[src/rtl/oc0a_perst_seq.sv]
// ----------------------------------------------------------------------------
// oc0a_perst_seq
//
// PERST# sequencer for the downstream NVMe SSD port (oc0a). Holds the SSD in
// PERST# until the host slot is out of reset and the oc0a reference clock is
// locked. It then enforces the minimum PERST# low time, releases the
// root-port core reset a fixed lead time ahead of PERST#, and supervises
// link training with a timeout and a bounded number of retries.
//
// Optional feature (compile-time macro):
//   OC0A_PERST_LINKDOWN_RETRY_EN
//     defined   : a link_up loss while UP counts as a failed attempt and
//                 re-sequences (or goes to FAIL once retries are used up).
//     undefined : UP ignores link_up loss; recovery is left to software
//                 via sw_reset_req.
//
// Ports:
//   clk           in   free-running system clock
//   rst           in   asynchronous active-high reset
//   host_perstn   in   host slot PERST# (async, 2-FF synchronized here)
//   refclk_locked in   oc0a GT PLL lock (async, 2-FF synchronized here)
//   link_up       in   root-port DL_Up, synchronous to clk
//   sw_reset_req  in   one-cycle pulse, restart the sequence from HOLD
//   oc0a_perstn   out  PERST# to the SSD (registered)
//   rp_rst        out  active-high reset to the root-port core (registered)
//   link_fail     out  retries exhausted (registered, high while in FAIL)
//   state         out  FSM state: HOLD=0 PERST_MIN=1 RP_LEAD=2 TRAIN=3
//                      UP=4 FAIL=5
//   retry_cnt     out  failed training attempts in the current sequence
// ----------------------------------------------------------------------------
module oc0a_perst_seq #(
    parameter int T_PERST_MIN_CYC     = 25_000_000,
    parameter int T_TRAIN_TIMEOUT_CYC = 50_000_000,
    parameter int T_RP_LEAD_CYC       = 256,
    parameter int MAX_RETRIES         = 3,
    localparam int RETRY_W            = $clog2(MAX_RETRIES + 1)
) (
    input  logic               clk,
    input  logic               rst,
    input  logic               host_perstn,
    input  logic               refclk_locked,
    input  logic               link_up,
    input  logic               sw_reset_req,
    output logic               oc0a_perstn,
    output logic               rp_rst,
    output logic               link_fail,
    output logic [2:0]         state,
    output logic [RETRY_W-1:0] retry_cnt
);

    // One shared phase counter, sized for the longest interval it must reach.
    localparam int CNT_MAX_A = (T_PERST_MIN_CYC > T_RP_LEAD_CYC) ? T_PERST_MIN_CYC : T_RP_LEAD_CYC;
    localparam int CNT_MAX   = (T_TRAIN_TIMEOUT_CYC > CNT_MAX_A) ? T_TRAIN_TIMEOUT_CYC : CNT_MAX_A;
    localparam int CNT_W     = $clog2(CNT_MAX + 1);

    localparam logic [CNT_W-1:0]   PERST_LAST = CNT_W'(T_PERST_MIN_CYC - 1);
    localparam logic [CNT_W-1:0]   LEAD_LAST  = CNT_W'(T_RP_LEAD_CYC - 1);
    localparam logic [CNT_W-1:0]   TRAIN_LAST = CNT_W'(T_TRAIN_TIMEOUT_CYC - 1);
    localparam logic [CNT_W-1:0]   CNT_SAT    = '1;
    localparam logic [RETRY_W-1:0] MAX_R      = RETRY_W'(MAX_RETRIES);

    typedef enum logic [2:0] {
        S_HOLD      = 3'd0,
        S_PERST_MIN = 3'd1,
        S_RP_LEAD   = 3'd2,
        S_TRAIN     = 3'd3,
        S_UP        = 3'd4,
        S_FAIL      = 3'd5
    } state_t;

    state_t            st;
    logic [CNT_W-1:0]  cnt;
    logic [CNT_W-1:0]  cnt_inc;
    logic              host_s1, host_s2, host_d;
    logic              lock_s1, lock_s2;
    logic              ok;
    logic              host_fall;

    // Input synchronizers; host_d is one extra stage used only to find the
    // falling edge of the synchronized host PERST#.
    always_ff @(posedge clk or posedge rst) begin
        if (rst) begin
            host_s1 <= 1'b0;
            host_s2 <= 1'b0;
            host_d  <= 1'b0;
            lock_s1 <= 1'b0;
            lock_s2 <= 1'b0;
        end else begin
            host_s1 <= host_perstn;
            host_s2 <= host_s1;
            host_d  <= host_s2;
            lock_s1 <= refclk_locked;
            lock_s2 <= lock_s1;
        end
    end

    assign ok        = host_s2 & lock_s2;
    assign host_fall = host_d & ~host_s2;

    // Counter never wraps; it sticks at all-ones if a phase outlives it.
    assign cnt_inc = (cnt == CNT_SAT) ? cnt : cnt + CNT_W'(1);

    assign state = st;

    always_ff @(posedge clk or posedge rst) begin
        if (rst) begin
            st          <= S_HOLD;
            cnt         <= '0;
            retry_cnt   <= '0;
            oc0a_perstn <= 1'b0;
            rp_rst      <= 1'b1;
            link_fail   <= 1'b0;
        end else begin
            // Outputs follow the state held during this cycle, so each
            // output moves one cycle after the state does. That keeps
            // rp_rst falling exactly RP_LEAD cycles ahead of PERST# rising.
            oc0a_perstn <= (st == S_TRAIN) || (st == S_UP);
            rp_rst      <= !((st == S_RP_LEAD) || (st == S_TRAIN) || (st == S_UP));
            link_fail   <= (st == S_FAIL);

            if (sw_reset_req || host_fall) begin
                // Restart requests win over every state-local transition.
                // A host falling edge also implies !ok, so HOLD is right.
                st        <= S_HOLD;
                cnt       <= '0;
                retry_cnt <= '0;
            end else begin
                case (st)
                    S_HOLD: begin
                        cnt <= '0;
                        if (ok) st <= S_PERST_MIN;
                    end

                    S_PERST_MIN: begin
                        if (!ok) begin
                            st  <= S_HOLD;
                            cnt <= '0;
                        end else if (cnt == PERST_LAST) begin
                            st  <= S_RP_LEAD;
                            cnt <= '0;
                        end else begin
                            cnt <= cnt_inc;
                        end
                    end

                    S_RP_LEAD: begin
                        if (!ok) begin
                            st  <= S_HOLD;
                            cnt <= '0;
                        end else if (cnt == LEAD_LAST) begin
                            st  <= S_TRAIN;
                            cnt <= '0;
                        end else begin
                            cnt <= cnt_inc;
                        end
                    end

                    S_TRAIN: begin
                        if (!ok) begin
                            st  <= S_HOLD;
                            cnt <= '0;
                        end else if (link_up) begin
                            // link_up beats a timeout landing in the same cycle
                            st  <= S_UP;
                            cnt <= '0;
                        end else if (cnt == TRAIN_LAST) begin
                            cnt <= '0;
                            if (retry_cnt < MAX_R) begin
                                retry_cnt <= retry_cnt + RETRY_W'(1);
                                st        <= S_HOLD;
                            end else begin
                                st <= S_FAIL;
                            end
                        end else begin
                            cnt <= cnt_inc;
                        end
                    end

                    S_UP: begin
                        cnt <= '0;
                        if (!ok) begin
                            st <= S_HOLD;
`ifdef OC0A_PERST_LINKDOWN_RETRY_EN
                        end else if (!link_up) begin
                            if (retry_cnt < MAX_R) begin
                                retry_cnt <= retry_cnt + RETRY_W'(1);
                                st        <= S_HOLD;
                            end else begin
                                st <= S_FAIL;
                            end
`endif
                        end
                    end

                    S_FAIL: begin
                        // Left only through the restart branch above.
                        cnt <= '0;
                    end

                    default: begin
                        st  <= S_HOLD;
                        cnt <= '0;
                    end
                endcase
            end
        end
    end

endmodule

[config.mk]
export PLATFORM = ihp-sg13g2
export DESIGN_NAME = oc0a_perst_seq
export DESIGN_NICKNAME = d
export VERILOG_FILES = /design/src/rtl/oc0a_perst_seq.sv
export SDC_FILE = /design/constraint.sdc
export NUM_CORES = 1
export LEC_CHECK = 0
export BUFFER_PORTS_ARGS = -buffer_cell sg13g2_buf_2
export CAP_MARGIN = 0
export CORE_ASPECT_RATIO = 0.9
export CORE_MARGIN = 24
export CORE_UTILIZATION = 40
export DETAILED_ROUTE_END_ITERATION = 8
export PLACE_DENSITY = 0.63
export RECOVER_POWER = 25
export SETUP_SLACK_MARGIN = 0.05
export SYNTH_ARGS = -nofsm -noshare
export SYNTH_HDL_FRONTEND = slang
export SYNTH_SLANG_ARGS = --single-unit
[constraint.sdc]
create_clock -name clk -period 1.5 [get_ports clk]
set_input_delay 0.15 -clock clk [delete_from_list [all_inputs] [get_ports clk]]
set_output_delay 0.15 -clock clk [all_outputs]
set_load 0.02 [all_outputs]
==> flow_summary_export.csv <==
group,metric,value,unit
outcome,status,"complete, no violations",
critical_path,crit_type,"flop to flop",
route,drt_first_pass_iters,4,
yosys,synth_area,3660,um^2
final_layout,antennaDiodeCount,0,
final_layout,final_area,4070,um^2
final_layout,finalNonFillerCells,250,
floorplan,dieArea,20700,um^2
global_route,grt_pass1_wl,9730,um
critical_path,critPathLaunchType,"flop",
critical_path,crit_path_max_incr_delay,0.21,ns
critical_path,path_common_cell,"nand4_1",
global_route,first_global_vias,1682,
yosys,postSynthCellCount,208,
job,maxCapViolations,0,
place,gp_congestion,0.492,
floorplan,io_pins,14,
yosys,syn_nets,214,
critical_path,critPathBufInv,2,
clock_tree,cts_buffers,9,
global_route,grt_max_degree,9,
timing,rsz0062_at_grt,"false",
route,vias_per_cell,6.58,
critical_path,path_delay_family,"simple AND/OR/NAND/NOR gates",
route,wl_per_cell,23.7,um
floorplan,num_rows,23,
route,first_iter_violations,92,
timing,maxSlewHeadroom,83.5,%
timing,finalHoldViolCount,0,
timing,setup_violations,0,
timing,worst_pin_slew,0.414,ns
floorplan,initial_core_util,41.8,%
timing,drv_fanout,0,
yosys,synth_seq_area_share,52.2,%
yosys,ys_ff_latch,39,
route,dr_total_vias,1645,
critical_path,path_cells,"nand4_1 -> nor4_2 -> and4_1 -> nand4_1 -> buf_4 -> buf_2 -> a21oi_1",
final_layout,syn2layout_area_growth,11.1,%
critical_path,r2r.worst_path.cells,7,
clock_tree,cts_tree,"built",
yosys,synth.distinct_cells,30,
global_route,overflow,0,
clock_tree,clkSinkCount,39,
final_layout,seqCellArea,1910,um^2
pwr,ir_drop,3.63,mV
critical_path,cp-end-kind,"flop",
critical_path,cp_max_fo,7,
place,dp_hpwl,4410,um
hold_path,min-delay-start,"sw_reset_req",
global_route,antenna_found_initial,0,
place,placed_area,3860,um^2
critical_path,reg2reg_from,"cnt[10]$_DFF_PP0_",
place,dpl.cell_count,237,
floorplan,die_w,149,um
clock_tree,root_buffer,"buf_4",
hold_path,holdPathStages,3,
pwr,power_density,477,nW/um^2
critical_path,required,1.59,ns
route,ant_nets,0,
final_layout,layout.nets,257,
hold_path,hold_class,"input port to flop",
floorplan,nWellTaps,0,
timing,finalClockSkew,0.00933,ns
clock_tree,clk_pin_slew,0.04,ns
clock_tree,clock_latency,0.23,ns
yosys,avgSynthCellArea,17.6,um^2
route,drt-total-wl,5930,um
critical_path,r2r_slack,0.15,ns
timing,worst_slack,0.149,ns
place,port_buffers,13,
global_route,grtUsageTotal,4.22,%
critical_path,slowest_stage,"dfrbpq_1",
floorplan,fp.dieH,139,um
clock_tree,htreeDepth,3,
place,post-place-ws,0.0522,ns
critical_path,arrival,1.44,ns
pwr,power.leakage,0.310,uW
final_layout,layout-drive-gt1-share,13.6,%
timing,maxSlewViolCount,0,
timing,timing.fmax,0.740,GHz
hold_path,min_to,"state[1]$_DFFE_PP0P_",
final_layout,multi_input_area,1630,um^2
critical_path,timing.rr.end,"cnt[0]$_DFF_PP0_",
yosys,yosysWarnings,1,
timing,setup_tns,0,ns
timing,min_period_over_period,90.1,%
floorplan,core,8760,um^2
clock_tree,ctsLongestPathBuffers,2,
final_layout,n_fill_cell,514,
timing,period_needed,1.35,ns
route,drc_errors,0,
layout by cell type, fill, tap and decap left out, drive strengths merged, types with 3 or more instances in the layout:
master   n
o21ai    8
nor3     7
nand2b   3
nand2   12
dfrbpq  39
nor2b    7
inv     10
a21o     3
and4     4
nand3    7
nor4     5
mux2     5
or2      3
xnor2   11
xor2     6
buf     46
a21oi   30
and3     4
nor2    10
nand4   10
or4      3
and2    10
cell type report:
type                            instances  share of cell area (%)
Timing Repair Buffer                   39                    8.56
Inverter                                9                    1.20
Clock buffer                            9                    3.21
Sequential cell                        39                    47.0
Clock inverter                          1                   0.134
Multi-Input combinational cell        153                    39.9
state kept, by name, indices dropped and copies added (netlist names):
name / flops
cnt: 26
retry_cnt: 2
host_s2: 1
state: 3
host_s1: 1
host_d: 1
link_fail: 1
oc0a_perstn: 1
lock_s2: 1
rp_rst: 1
lock_s1: 1
worst max path at each step:
stage	end	startpoint	slack, ns	cells after the start
2_1_floorplan	cnt[8]$_DFF_PP0_	cnt[12]$_DFF_PP0_	0.08	8
3_3_place_gp	state[1]$_DFFE_PP0P_	cnt[1]$_DFF_PP0_	0.07	7
3_5_place_dp	cnt[19]$_DFF_PP0_	cnt[1]$_DFF_PP0_	0.05	8
4_1_cts	state[2]$_DFFE_PP0P_	cnt[1]$_DFF_PP0_	0.06	7
5_1_grt	cnt[19]$_DFF_PP0_	cnt[22]$_DFF_PP0_	0.03	7
6_report	cnt[0]$_DFF_PP0_	cnt[10]$_DFF_PP0_	0.15	7
cell usage after synthesis, drive strengths merged:
cell type,instances,area share [%]
dfrbpq,39,52
a21oi,30,7.4
nand2,12,2.4
xnor2,11,4.4
and2,10,2.5
nand4,10,3.0
nor2,10,2.0
inv,9,1.3
o21ai,8,2.0
nand3,7,1.7
nor2b,7,1.7
nor3,7,1.7
buf,6,2.2
xor2,6,2.4
mux2,5,2.5
nor4,5,1.8
and3,4,1.4
and4,4,1.6
a21o,3,1.0
nand2b,3,0.74
or2,3,0.74
or4,3,1.2
a221oi,2,0.79
a22oi,1,0.30
dlygate4sd2,1,0.40
nand3b,1,0.35
or3,1,0.35
kinds of logic (layout without fill, tap and decap cells):
logic type,count (synthesis),in the layout,share of synthesized area [%]
flops,39,39,52.2
xor+xnor,17,17,6.74
simple gates,87,87,23.1
mux,5,5,2.48
buf+inv,16,58,3.96
compound gates,44,44,11.5
power breakdown:
part | internal, uW | switching (uW)
clock network | 222 | 231
logic | 31.0 | 42.0
registers | 1410 | 5.20
metrics by stage:
stage                     power [uW]  utilization [%]  hold WS [ns]
after detailed placement        1500             44.1         0.186
final                           1940             46.5         0.166
after floorplan                 1480                -         0.182
after CTS                       1960             45.9      0.000895
after global routing            2010             46.5         0.155
after global placement          1500             44.1         0.185
what timing repair did:
item / CTS / global route
endpoints found under the hold margin: 1 / 1
setup endpoints to repair: 2 / 25
resized for setup: 2 / 8
pin swaps: 0 / 3
setup buffers: 0 / 1
hold buffers: 1 / 1
routing by layer:
metal / GRT usage (%) / wire length, um / up-vias
Metal5: 0 / 0 / -
Metal4: 0 / 126 / 0
Metal3: 7.41 / 2810 / 26
Metal2: 9.67 / 3000 / 764
Metal1: - / - / 855
worst register-to-register path, delay by kind of cell (launching register included):
family,cells,stage delay (ns)
AO/OA/AOI/OAI,1,0.07
AND/OR/NAND/NOR,4,0.70
flip-flops,1,0.21
buffers and inverters,2,0.24
(Power assumes the default switching activity.)
